===== src/rtl/idct_pkg.sv =====
// Shared types and default constants for the IDCT accumulate/round stage.
package idct_pkg;

  typedef enum logic {
    ACCUM = 1'b0,
    ROUND = 1'b1
  } state_t;

  localparam int IDCT_TAPS       = 8;
  localparam int IDCT_ROW_SHIFT  = 8;
  localparam int IDCT_COL_SHIFT  = 11;
  localparam int IDCT_ACC_WIDTH  = 40;
  localparam int IDCT_OUT_WIDTH  = 16;
  localparam int IDCT_BLOCK_SIZE = 64;
  localparam int IDCT_IDX_WIDTH  = $clog2(IDCT_BLOCK_SIZE);

endpackage


===== src/rtl/idct_round_sat.sv =====
// Combinational round-half-up, arithmetic right shift and narrowing of an accumulator.
// IDCT_ACC_SAT_EN selects clamping to the output range instead of wrap-around.
module idct_round_sat
  import idct_pkg::*;
#(
  parameter int ACC_WIDTH = IDCT_ACC_WIDTH,
  parameter int OUT_WIDTH = IDCT_OUT_WIDTH
) (
  input  logic signed [ACC_WIDTH-1:0] acc,
  input  logic        [5:0]           shift,
  output logic signed [OUT_WIDTH-1:0] res
);

  // One guard bit so adding the rounding bias can never overflow.
  localparam int SW = ACC_WIDTH + 1;

`ifdef IDCT_ACC_SAT_EN
  localparam logic signed [SW-1:0] MAX_V = {{(SW-OUT_WIDTH+1){1'b0}}, {(OUT_WIDTH-1){1'b1}}};
  localparam logic signed [SW-1:0] MIN_V = ~MAX_V;
`endif

  logic signed [SW-1:0] ext;
  logic signed [SW-1:0] bias;
  logic signed [SW-1:0] sum;
  logic signed [SW-1:0] shifted;

  always_comb begin
    ext  = {acc[ACC_WIDTH-1], acc};
    bias = '0;
    if (shift != 6'd0) begin
      bias = SW'(1) << (shift - 6'd1);
    end
    sum     = ext + bias;
    shifted = sum >>> shift;
`ifdef IDCT_ACC_SAT_EN
    if (shifted > MAX_V) begin
      res = MAX_V[OUT_WIDTH-1:0];
    end else if (shifted < MIN_V) begin
      res = MIN_V[OUT_WIDTH-1:0];
    end else begin
      res = shifted[OUT_WIDTH-1:0];
    end
`else
    res = shifted[OUT_WIDTH-1:0];
`endif
  end

endmodule


===== src/rtl/idct_mac_accum.sv =====
// Sums TAPS signed products per IDCT sample, rounds/shifts per pass and emits on valid/ready.
// Build option IDCT_ACC_SAT_EN clamps results instead of wrapping (see idct_round_sat).
module idct_mac_accum
  import idct_pkg::*;
#(
  parameter int TAPS      = IDCT_TAPS,
  parameter int ACC_WIDTH = IDCT_ACC_WIDTH,
  parameter int OUT_WIDTH = IDCT_OUT_WIDTH,
  parameter int ROW_SHIFT = IDCT_ROW_SHIFT,
  parameter int COL_SHIFT = IDCT_COL_SHIFT
) (
  input  logic                        clk,
  input  logic                        racc,
  input  logic                        flush,
  input  logic                        pass,
  input  logic        [31:0]          prod,
  input  logic                        prod_valid,
  output logic                        prod_ready,
  output logic signed [OUT_WIDTH-1:0] out_data,
  output logic                        out_valid,
  input  logic                        out_ready,
  output logic [IDCT_IDX_WIDTH-1:0]   out_idx,
  output logic                        block_done
);

  localparam int CW = (TAPS > 1) ? $clog2(TAPS) : 1;

  state_t                        state;
  logic   [CW-1:0]               tap_cnt;
  logic   signed [ACC_WIDTH-1:0] acc;
  logic                          pass_q;
  logic   signed [ACC_WIDTH-1:0] prod_ext;
  logic   signed [OUT_WIDTH-1:0] rounded;
  logic   [5:0]                  shift;
  logic                          take;
  logic                          drain;
  logic                          load;
  logic                          last_tap;

  always_comb begin
    prod_ext = {{(ACC_WIDTH-32){prod[31]}}, prod};
    take     = prod_valid && prod_ready && !flush;
    drain    = out_valid && out_ready;
    load     = (state == ROUND) && !flush && (!out_valid || out_ready);
    last_tap = (tap_cnt == CW'(TAPS - 1));
    shift    = pass_q ? 6'(COL_SHIFT) : 6'(ROW_SHIFT);
  end

  assign block_done = drain && (out_idx == IDCT_IDX_WIDTH'(IDCT_BLOCK_SIZE - 1));

  idct_round_sat #(
    .ACC_WIDTH(ACC_WIDTH),
    .OUT_WIDTH(OUT_WIDTH)
  ) u_round (
    .acc  (acc),
    .shift(shift),
    .res  (rounded)
  );

  // prod_ready is kept as a register mirroring the state so out_ready never reaches it.
  always_ff @(posedge clk or posedge racc) begin
    if (racc) begin
      state      <= ACCUM;
      prod_ready <= 1'b1;
      acc        <= '0;
      tap_cnt    <= '0;
      pass_q     <= 1'b0;
    end else if (flush) begin
      state      <= ACCUM;
      prod_ready <= 1'b1;
      acc        <= '0;
      tap_cnt    <= '0;
    end else begin
      case (state)
        ACCUM: begin
          if (take) begin
            if (tap_cnt == '0) begin
              acc    <= prod_ext;
              pass_q <= pass;
            end else begin
              acc <= acc + prod_ext;
            end
            if (last_tap) begin
              tap_cnt    <= '0;
              state      <= ROUND;
              prod_ready <= 1'b0;
            end else begin
              tap_cnt <= tap_cnt + CW'(1);
            end
          end
        end
        ROUND: begin
          if (load) begin
            state      <= ACCUM;
            prod_ready <= 1'b1;
          end
        end
        default: begin
          state      <= ACCUM;
          prod_ready <= 1'b1;
        end
      endcase
    end
  end

  // Output register: a fresh sample may load on the same edge the previous one drains.
  always_ff @(posedge clk or posedge racc) begin
    if (racc) begin
      out_data  <= '0;
      out_valid <= 1'b0;
      out_idx   <= '0;
    end else begin
      if (load) begin
        out_data  <= rounded;
        out_valid <= 1'b1;
      end else if (drain) begin
        out_valid <= 1'b0;
      end
      if (drain) begin
        out_idx <= out_idx + IDCT_IDX_WIDTH'(1);
      end
    end
  end

endmodule


===== config.mk =====
export PLATFORM = ihp-sg13g2
export DESIGN_NAME = idct_mac_accum
export DESIGN_NICKNAME = d
export VERILOG_FILES = /design/src/rtl/idct_pkg.sv /design/src/rtl/idct_round_sat.sv /design/src/rtl/idct_mac_accum.sv
export SDC_FILE = /design/constraint.sdc
export NUM_CORES = 1
export LEC_CHECK = 0
export BUFFER_PORTS_ARGS = -buffer_cell sg13g2_buf_2
export CAP_MARGIN = 20
export CORE_MARGIN = 30
export CORE_UTILIZATION = 47
export CTS_CLUSTER_SIZE = 6
export DETAILED_ROUTE_END_ITERATION = 8
export PLACE_DENSITY_LB_ADDON = 0.15
export SLEW_MARGIN = 30
export SYNTH_ARGS = -nofsm -noshare
export SYNTH_HDL_FRONTEND = slang
export SYNTH_HIERARCHICAL = 1
export SYNTH_SLANG_ARGS = --single-unit

===== constraint.sdc =====
create_clock -name clk -period 2.9 [get_ports clk]
set_input_delay 0.29 -clock clk [delete_from_list [all_inputs] [get_ports clk]]
set_output_delay 0.29 -clock clk [all_outputs]
set_load 0.01 [all_outputs]

==> qor.yml, run 1 <==
setup_path:
  critPathBufInv: 3
  cp.required_ns: 3.10
  crit_slowest_cell: "nor3_1"
  worstPathMaxFanout: 7
  cp_num_cells: 16
  reg2reg_setup_slack_ns: 0.12
  crit_family: "multiplexers"
  r2r_cells: 16
  path_class: "flop to flop"
  cp_cell_sequence: "buf_1, buf_1, or2_1, a22oi_1, nor3_1, a21o_1, buf_1, a22oi_1, xnor2_1, mux2_1, mux2_1, mux4_1, and2_1, nor4_1, a21oi_1, mux2_1"
  critPathMaxStageDelay_ns: 0.27
  endpoint_kind: "flop"
  arrival_ns: 2.98
  setup.worst_path.start_class: "flop"
floorplanning:
  die_y_um: 286.7
  io_pins: 63
  tapCellCount: 0
  dieArea_um2: 82170
  rows: 59
  core_area_um2: 50420
  die_w_um: 286.7
  start_util: 0.4789
sta:
  rsz0062_at_grt: "false"
  max_freq_mhz: 359.7
  finalCriticalPeriod_ns: 2.780
  setup_viol: 0
  slew_headroom: 0.7768
  skew_ns: 0.02000
  fin_hold_ws_ns: 0.1682
  drv_slew: 0
  fin_crit_sh: 0.9586
  drv_fanout: 1
  fin_setup_tns_ns: 0
  final_hold_viol_count: 0
  max_slew.worst_pin.slew_ns: 0.5596
placed_design:
  dp_hpwl_um: 51720
  port_buffers: 62
  dpl_cell_area_um2: 23880
  place.gp.congestion: 0.5300
clocking:
  cts_resized: 0
  cts_buffers: 17
  hold_buffers: 0
  cts_tree: "done"
  postCtsSetupBuffers: 0
  clk_pin_slew_ns: 0.03
  worstSkewPairLatency_ns: 0.32
  cts_root_buf: "buf_8"
  cts_max_level: 4
  cts.sink_count: 69
  clock_path_buffers: 2
run_status:
  outcome: "finished with violations"
  violations: "max-fanout violations"
global_route:
  grt_max_degree: 47
  grt_util_all_layers: 0.1010
  use_metal3: 0.1756
  grt.overflow.total: 0
  antenna_found_initial: 0
  metal2_usage: 0.2239
  busiest_layer: "Metal2"
  use_metal4: 0.009150
  grt_first_pass_wirelength_um: 98800
  grt_pass1_vias: 15100
logic_synthesis:
  syn_avg_cell_area_um2: 11.52
  ys_warn_count: 4
  yosys.area.top_type: "dfrbpq_1"
  synth.top_cell.area_share: 0.1400
  synth_cell_types: 42
  ys_ff_latch: 69
  ys_seq_area_frac: 0.1400
  syn-cell-area_um2: 24150
  ys_top_cells_by_area: "dfrbpq_1 14%, nor2_1 7.0%, mux2_1 6.6%"
  syn_inst: 2096
layout:
  final_cell_mix: "234 x nor2_1, 185 x buf_1, 174 x o21ai_1"
  diodes: 0
  finalNetCount: 2185
  drive_above_1_share: 0.05195
  layout.cells.most_common: "nor2_1"
  final_area_um2: 24690
  syn_to_final_growth_pct: 2.254
routing:
  num_vias: 15630
  postRouteAntennaNets: 0
  wl_per_cell_um: 29.86
  wl_um: 64380
  drc: 0
  viasPerCell: 7.250
  firstDrtPassIters: 5
  drt_iter0_drc: 1122
run:
  maxCapViolCount: 0
power_and_ir_drop:
  p_leak_nw: 1693
  cellPowerDensity_nw_per_um2: 194.2
  vdd_drop_max_mv: 3.827
hold_path:
  hold_class: "primary input to flop"
  hold_depth: 3
## metrics by stage
stage	cells	utilization	total power, mW	worst slack, ns
after floorplan	2107	-	3.083	0.4690
after global placement	2128	0.4736	3.431	0.3298
after detailed placement	2128	0.4736	3.458	0.2008
after CTS	2156	0.4897	4.723	0.1973
after global routing	2156	0.4897	5.058	0.004308
final	2156	0.4897	4.795	0.1200
## state kept, by name (all words and copies together) (netlist names)
name        cells
acc            40
out_data       16
out_idx         6
tap_cnt         3
out_valid       1
pass_q          1
prod_ready      1
state           1
## path summary, 6_finish.rpt
check,to,from
max,out_data[5]$_DFFE_PP0P_,pass_q$_DFFE_PP0P_
min,out_idx[0]$_DFFE_PP0P_,out_ready
max reg2reg,out_data[5]$_DFFE_PP0P_,pass_q$_DFFE_PP0P_
min reg2reg,out_idx[5]$_DFFE_PP0P_,out_idx[5]$_DFFE_PP0P_
max in group asynchronous,acc[0]$_DFFE_PP0P_,racc
min in group asynchronous,out_idx[3]$_DFFE_PP0P_,racc
## cells in the mapped netlist, drive strengths merged
cell type  count
a21o          58
a21oi        168
a221oi        83
a22oi         68
and2          82
and3          20
and4          13
buf          228
dfrbpq        69
inv           76
mux2          88
mux4          18
nand2        171
nand2b        54
nand3         82
nand3b        26
nand4         36
nor2         241
nor2b         39
nor3         104
nor4          40
o21ai        174
or2           55
or3           11
or4            6
tiehi          1
tielo          1
xnor2         63
xor2          21
## logic make-up (layout without fill, tap and decap cells)
family          after synthesis  after routing  synth area share
mux                         106            106           0.09454
compound gates              551            551            0.2407
xor+xnor                     84             84           0.05050
simple gates                980            980            0.3626
flops                        69             69            0.1400
buf+inv                     304            353            0.1111
other cells                   2             13         0.0006012
## power by group
part           total, mW  internal (mW)  switching [mW]
registers           1.43           1.37          0.0669
logic               2.12          0.817            1.30
clock network       1.24          0.839           0.404
## layout make-up
cell class,count,area [um2]
Clock buffer,17,749.3
Clock inverter,11,59.88
Fill cell,3156,25730
Inverter,76,413.7
Multi-Input combinational cell,1721,18070
Sequential cell,69,3380
Tie cell,13,94.35
Timing Repair Buffer,249,1923
## metal layers
| metal | up-vias | routed length, um |
|---|---|---|
| Metal1 | 7576 | - |
| Metal2 | 7262 | 28230 |
| Metal3 | 772 | 30850 |
| Metal4 | 22 | 5089 |
| Metal5 | - | 214 |
## worst reg2reg max path, stage delays in order, from the launching register on
cell      delay, ns
dfrbpq_1       0.26
buf_1          0.15
buf_1          0.14
or2_1          0.12
a22oi_1        0.10
nor3_1         0.27
a21o_1         0.21
buf_1          0.15
a22oi_1        0.15
xnor2_1        0.15
mux2_1         0.17
mux2_1         0.13
mux4_1         0.21
and2_1         0.09
nor4_1         0.14
a21oi_1        0.11
mux2_1         0.12
Power figures use the tool's default switching activity.
==> run 2: changes to the inputs <==
- CELL_PAD_IN_SITES_DETAIL_PLACEMENT: default -> 0
- CELL_PAD_IN_SITES_GLOBAL_PLACEMENT: default -> 1
- CTS_BUF_LIST: default -> sg13g2_buf_8
- CTS_CLUSTER_SIZE: 6 -> default
==> qor.yml, run 2 (synthesis gave the netlist of run 1 again) <==
run_status:
  outcome: "finished with violations"
  violations: "max-fanout violations"
layout:
  final_core_util: 0.4828  # -0.006873
  final_cell_mix: "234 x nor2_1, 183 x buf_1, 174 x o21ai_1"
  finalNetCount: 2184  # -0.046%
  layout.cells.most_common: "nor2_1"
  largest_registers: "acc: 40 flops, out_data: 16 flops, out_idx: 6 flops"
  n_fill_cell: 3270  # +3.6%
  top_register: "acc"
  diodes: 0  # unchanged
  syn_to_final_growth_pct: 0.8190
  largest_reg_flops: 40  # unchanged
  drive_above_1_share: 0.05290  # +0.0009522
global_route:
  grt_util_all_layers: 0.1032  # +0.002160
  grt.overflow.total: 0  # unchanged
  grt_pass1_vias: 15020  # -0.50%
  antenna_found_initial: 0  # unchanged
  grt_max_degree: 47  # unchanged
  grt_first_pass_wirelength_um: 100200  # +1.4%
routing:
  wl_um: 65970  # +2.5%
  viasPerCell: 7.174  # -1.0%
  firstDrtPassIters: 5  # unchanged
  drt_iter0_drc: 1144  # +2.0%
  wl_per_cell_um: 30.61  # +2.5%
  postRouteAntennaNets: 0  # unchanged
  drc: 0  # unchanged
  num_vias: 15460  # -1.1%
power_and_ir_drop:
  fin_total_pwr_mw: 4.350  # -9.3%
  power_frac_comb: 0.490  # +0.048
  power.switching_mw: 1.729  # -2.4%
  cellPowerDensity_nw_per_um2: 178.7  # -8.0%
  seq_power_share: 0.327  # +0.028
  internal_power_mw: 2.620  # -13%
  p_leak_nw: 1684  # -0.56%
  swShare: 0.3974  # +0.02807
  vdd_drop_max_mv: 4.350  # +14%
  clkPwrFrac: 0.183  # -0.076
floorplanning:
  dieArea_um2: 82170  # unchanged
  rows: 59  # unchanged
  die_y_um: 286.7  # unchanged
  io_pins: 63  # unchanged
  die_w_um: 286.7  # unchanged
  core_area_um2: 50420  # unchanged
  start_util: 0.4789  # unchanged
  tapCellCount: 0  # unchanged
setup_path:
  setup.worst_path.start_class: "flop"
  arrival_ns: 2.79  # -0.19 ns
  r2r_cells: 16  # unchanged
  reg2reg_setup_slack_ns: 0.23  # +0.11 ns
  cp_cell_sequence: "buf_1, nand2_1, nor4_1, or3_1, a21oi_1, a221oi_1, a21o_1, buf_1, and4_1, o21ai_1, a22oi_1, and3_1, nand2_1, a221oi_1, or3_1, mux2_1"
  reg2reg_to: "out_data[15]$_DFFE_PP0P_"
  endpoint_kind: "flop"
  r2r_start: "acc[11]$_DFFE_PP0P_"
  cp.required_ns: 3.02  # -0.08 ns
  worstPathMaxFanout: 6  # -1
  crit_slowest_cell: "dfrbpq_1"
  critPathMaxStageDelay_ns: 0.24  # -0.03 ns
  path_class: "flop to flop"
sta:
  fin_hold_ws_ns: 0.2188  # +0.05062 ns
  fin_setup_tns_ns: 0  # unchanged
  slew_headroom: 0.7743  # -0.002561
  max_freq_mhz: 374.3  # +4.1%
  setup_slack_ns: 0.2282  # +0.1082 ns
  rsz0062_at_grt: "false"
  drv_slew: 0  # unchanged
  skew_ns: 0.006593  # -0.01341 ns
  fin_crit_sh: 0.9213  # -0.03732
  final_hold_viol_count: 0  # unchanged
  finalCriticalPeriod_ns: 2.672  # -0.1082 ns
  setup_viol: 0  # unchanged
  drv_fanout: 1  # unchanged
  max_slew.worst_pin.slew_ns: 0.5660  # +0.006422 ns
clocking:
  cts_buffers: 17  # unchanged
  hold_buffers: 0  # unchanged
  clk_pin_slew_ns: 0.03  # about the same
  cts_tree: "done"
  cts.sink_count: 69  # unchanged
  cts_max_level: 4  # unchanged
  clock_path_buffers: 2  # unchanged
  cts_root_buf: "buf_8"
  worstSkewPairLatency_ns: 0.24  # -0.08 ns
hold_path:
  hold_class: "primary input to flop"
  worst_hold_path.endpoint: "acc[25]$_DFFE_PP0P_"
  hp-start: "flush"
  hold_depth: 2  # -1
placed_design:
  dp_hpwl_um: 53190  # +2.8%
  place_ws_ns: 0.2253  # +0.02447 ns
  port_buffers: 62  # unchanged
  place.gp.congestion: 0.5613  # +5.9%
run:
  maxCapViolCount: 0  # unchanged
## run 2: worst max-delay path: cells and delay by family, from the launching register on
kind	cells	cell delay, ns
AOI/OAI and AO/OA	6	0.84
buffers and inverters	2	0.36
DFF	1	0.24
muxes	1	0.08
and+or+nand+nor	7	1.04
## run 2: layer usage
layer	global-route usage	wire length (um)	vias up
Metal2	0.2289	29800	7292
Metal1	-	-	7573
Metal5	0.0004204	244	-
Metal3	0.1828	32070	572
Metal4	0.004862	3863	24
## run 2: power by group through the flow
stage | clock [mW] | sequential [mW] | combinational [mW]
floorplan | 0 | 1.41 | 1.67
global placement | 0 | 1.43 | 2.01
detailed placement | 0 | 1.44 | 2.03
CTS | 0.811 | 1.42 | 2.03
global route | 0.858 | 1.43 | 2.32
finish | 0.795 | 1.42 | 2.13
## run 2: cell type report
| cell class | count | area [um2] | share of cell area |
|---|---|---|---|
| inverter | 76 | 413.7 | 0.01699 |
| tie | 13 | 94.35 | 0.003876 |
| sequential | 69 | 3380 | 0.1389 |
| clock buffer | 17 | 401.0 | 0.01647 |
| timing repair buffer | 248 | 1918 | 0.07878 |
| clock inverter | 11 | 59.88 | 0.002460 |
| multi-input combinational | 1721 | 18080 | 0.7426 |
## run 2: per-stage QoR
step,area (um2),cells
global route,24340,2155
floorplan,24230,2107
finish,24340,2155
CTS,24330,2154
detailed placement,23870,2126
global placement,23870,2126
## run 2: worst max-delay path by stage
stage / from / endpoint / slack, ns / depth (start not counted)
final: acc[11]$_DFFE_PP0P_ / out_data[15]$_DFFE_PP0P_ / 0.23 / 16
after global routing: pass_q$_DFFE_PP0P_ / out_data[9]$_DFFE_PP0P_ / 0.06 / 16
after global placement: pass_q$_DFFE_PP0P_ / out_data[11]$_DFFE_PP0P_ / 0.28 / 15
after CTS: pass_q$_DFFE_PP0P_ / out_data[11]$_DFFE_PP0P_ / 0.22 / 15
after floorplan: pass_q$_DFFE_PP0P_ / out_data[15]$_DFFE_PP0P_ / 0.47 / 18
after detailed placement: pass_q$_DFFE_PP0P_ / out_data[11]$_DFFE_PP0P_ / 0.23 / 15
## run 2: timing repair
action,in CTS,in global routing
setup buffers,0,1
endpoints found under the setup margin,0,3
gates resized for setup,0,1
==> run 3: changes to the inputs <==
- CORE_MARGIN: 30 -> 20
- CTS_BUF_LIST: sg13g2_buf_8 -> sg13g2_buf_4
==> qor.yml, run 3 (synthesis gave the netlist of run 1 again) <==
run_status:
  outcome: "finished with violations"
  violations: "max-fanout violations"
sta:
  skew_ns: 0.02605  # +0.01946 ns
  fin_crit_sh: 0.9342  # +0.01293
  drv_fanout: 1  # unchanged
  max_freq_mhz: 369.1  # -1.4%
  finalCriticalPeriod_ns: 2.709  # +0.03749 ns
  final_hold_viol_count: 0  # unchanged
  setup_viol: 0  # unchanged
  setup_slack_ns: 0.1907  # -0.03749 ns
  drv_slew: 0  # unchanged
  max_slew.worst_pin.slew_ns: 0.5228  # -0.04318 ns
  slew_headroom: 0.7915  # +0.01722
layout:
  largest_reg_flops: 40  # unchanged
  largest_registers: "acc: 40 flops, out_data: 16 flops, out_idx: 6 flops"
  syn_to_final_growth_pct: 0.3233
  layout.cells.most_common: "nor2_1"
  drive_above_1_share: 0.05465  # +0.001755
  finalNetCount: 2188  # +0.18%
  final_cell_mix: "234 x nor2_1, 184 x buf_1, 174 x o21ai_1"
  diodes: 0  # unchanged
  seqCellArea_um2: 3380  # unchanged
  multi_input_area_um2: 18080  # unchanged
  top_register: "acc"
  n_fill_cell: 3294  # +0.73%
global_route:
  grt_max_degree: 47  # unchanged
  grt_util_all_layers: 0.1183  # +0.01518
  grt_first_pass_wirelength_um: 100800  # +0.60%
  antenna_found_initial: 0  # unchanged
  grt_pass1_vias: 15060  # +0.25%
  grt.overflow.total: 0  # unchanged
placed_design:
  place_ws_ns: 0.2128  # -0.01247 ns
  place.gp.congestion: 0.5119  # -8.8%
  dp_hpwl_um: 52560  # -1.2%
  port_buffers: 62  # unchanged
clocking:
  clock_path_buffers: 2  # unchanged
  clk_pin_slew_ns: 0.07  # +0.04 ns
  cts_root_buf: "buf_4"
  cts.sink_count: 69  # unchanged
  hold_buffers: 0  # unchanged
  cts_max_level: 4  # unchanged
  worstSkewPairLatency_ns: 0.32  # +0.08 ns
  cts_buffers: 17  # unchanged
  cts_tree: "done"
setup_path:
  critPathMaxStageDelay_ns: 0.22  # -0.02 ns
  critPathBufInv: 3  # +1
  worstPathMaxFanout: 8  # +2
  path_class: "flop to flop"
  setup.worst_path.start_class: "flop"
  reg2reg_to: "out_data[15]$_DFFE_PP0P_"
  endpoint_kind: "flop"
  reg2reg_setup_slack_ns: 0.19  # -0.04 ns
  crit_family: "simple AND/OR/NAND/NOR gates"
  crit_slowest_cell: "nor4_1"
  r2r_cells: 17  # +1
  arrival_ns: 2.90  # +0.11 ns
  cp.required_ns: 3.09  # +0.07 ns
  cp_cell_sequence: "buf_1, buf_2, and2_1, nand4_1, a21o_1, and2_1, nor4_1, a21o_2, buf_1, and4_1, o21ai_1, a22oi_1, and3_1, nand2_1, a221oi_1, or3_1, mux2_1"
  r2r_start: "pass_q$_DFFE_PP0P_"
floorplanning:
  die_y_um: 266.7  # -7.0%
  die_w_um: 266.7  # -7.0%
  dieArea_um2: 71110  # -13%
  tapCellCount: 0  # unchanged
  rows: 59  # unchanged
  io_pins: 63  # unchanged
  core_area_um2: 50420  # unchanged
  start_util: 0.4789  # unchanged
power_and_ir_drop:
  p_leak_nw: 1689  # +0.32%
  cellPowerDensity_nw_per_um2: 170.4  # -4.6%
  vdd_drop_max_mv: 9.411  # +120%
  fin_total_pwr_mw: 4.129  # -5.1%
routing:
  num_vias: 15530  # +0.45%
  postRouteAntennaNets: 0  # unchanged
  wl_per_cell_um: 30.47  # -0.47%
  drt_iter0_drc: 1243  # +8.7%
  drc: 0  # unchanged
  viasPerCell: 7.193  # +0.26%
  firstDrtPassIters: 5  # unchanged
  wl_um: 65790  # -0.29%
hold_path:
  hp-start: "flush"
  worst_hold_path.endpoint: "acc[26]$_DFFE_PP0P_"
  hold_class: "primary input to flop"
  hold_depth: 2  # unchanged
run:
  maxCapViolCount: 0  # unchanged
run 3: cell count changes in the layout (fill, tap and decap cells not counted), sizes merged:
cell,delta
buf,+4
run 3: metrics by stage:
stage	hold WS, ns	utilization	std cells	instance area, um2	setup TNS (ns)
final	0.1415	0.4804	2159	24220	0
after global routing	0.09465	0.4804	2159	24220	-0.002781
after CTS	0.1135	0.4799	2157	24200	0
after detailed placement	0.2857	0.4738	2129	23890	0
after global placement	0.2775	0.4738	2129	23890	0
after floorplan	0.2941	-	2107	24230	0
run 3: what timing repair did:
item / 4_1_cts / 5_1_grt
gates resized for setup: 0 / 4
setup endpoints to repair: 0 / 5
hold endpoints to repair: 0 / 0
setup buffers: 0 / 2
run 3: routing by layer:
metal | global-route usage | wire, um
Metal2 | 0.2680 | 29740
Metal3 | 0.2057 | 31500
Metal4 | 0.005961 | 4272
Metal5 | 0 | 268
run 3: worst max path at each step:
stage,startpoint,endpoint,depth (start not counted)
floorplan,pass_q$_DFFE_PP0P_,out_data[15]$_DFFE_PP0P_,18
global placement,pass_q$_DFFE_PP0P_,out_data[10]$_DFFE_PP0P_,16
detailed placement,pass_q$_DFFE_PP0P_,out_data[10]$_DFFE_PP0P_,16
CTS,pass_q$_DFFE_PP0P_,out_data[10]$_DFFE_PP0P_,16
global route,pass_q$_DFFE_PP0P_,out_data[10]$_DFFE_PP0P_,17
finish,pass_q$_DFFE_PP0P_,out_data[15]$_DFFE_PP0P_,17
run 3: cell type report:
cell class,instances,share of cell area
flip-flops and latches,69,0.1395
clock inverters,11,0.002472
tie cells,13,0.003895
repair buffers,252,0.08059
multi-input cells,1721,0.7462
clock buffers,17,0.01019
inverters,76,0.01708
run 3: where the power goes:
part | internal (mW) | switching (mW) | total (mW)
logic | 0.821 | 1.33 | 2.15
clock network | 0.226 | 0.337 | 0.565
registers | 1.36 | 0.0573 | 1.42
total | 2.41 | 1.72 | 4.13
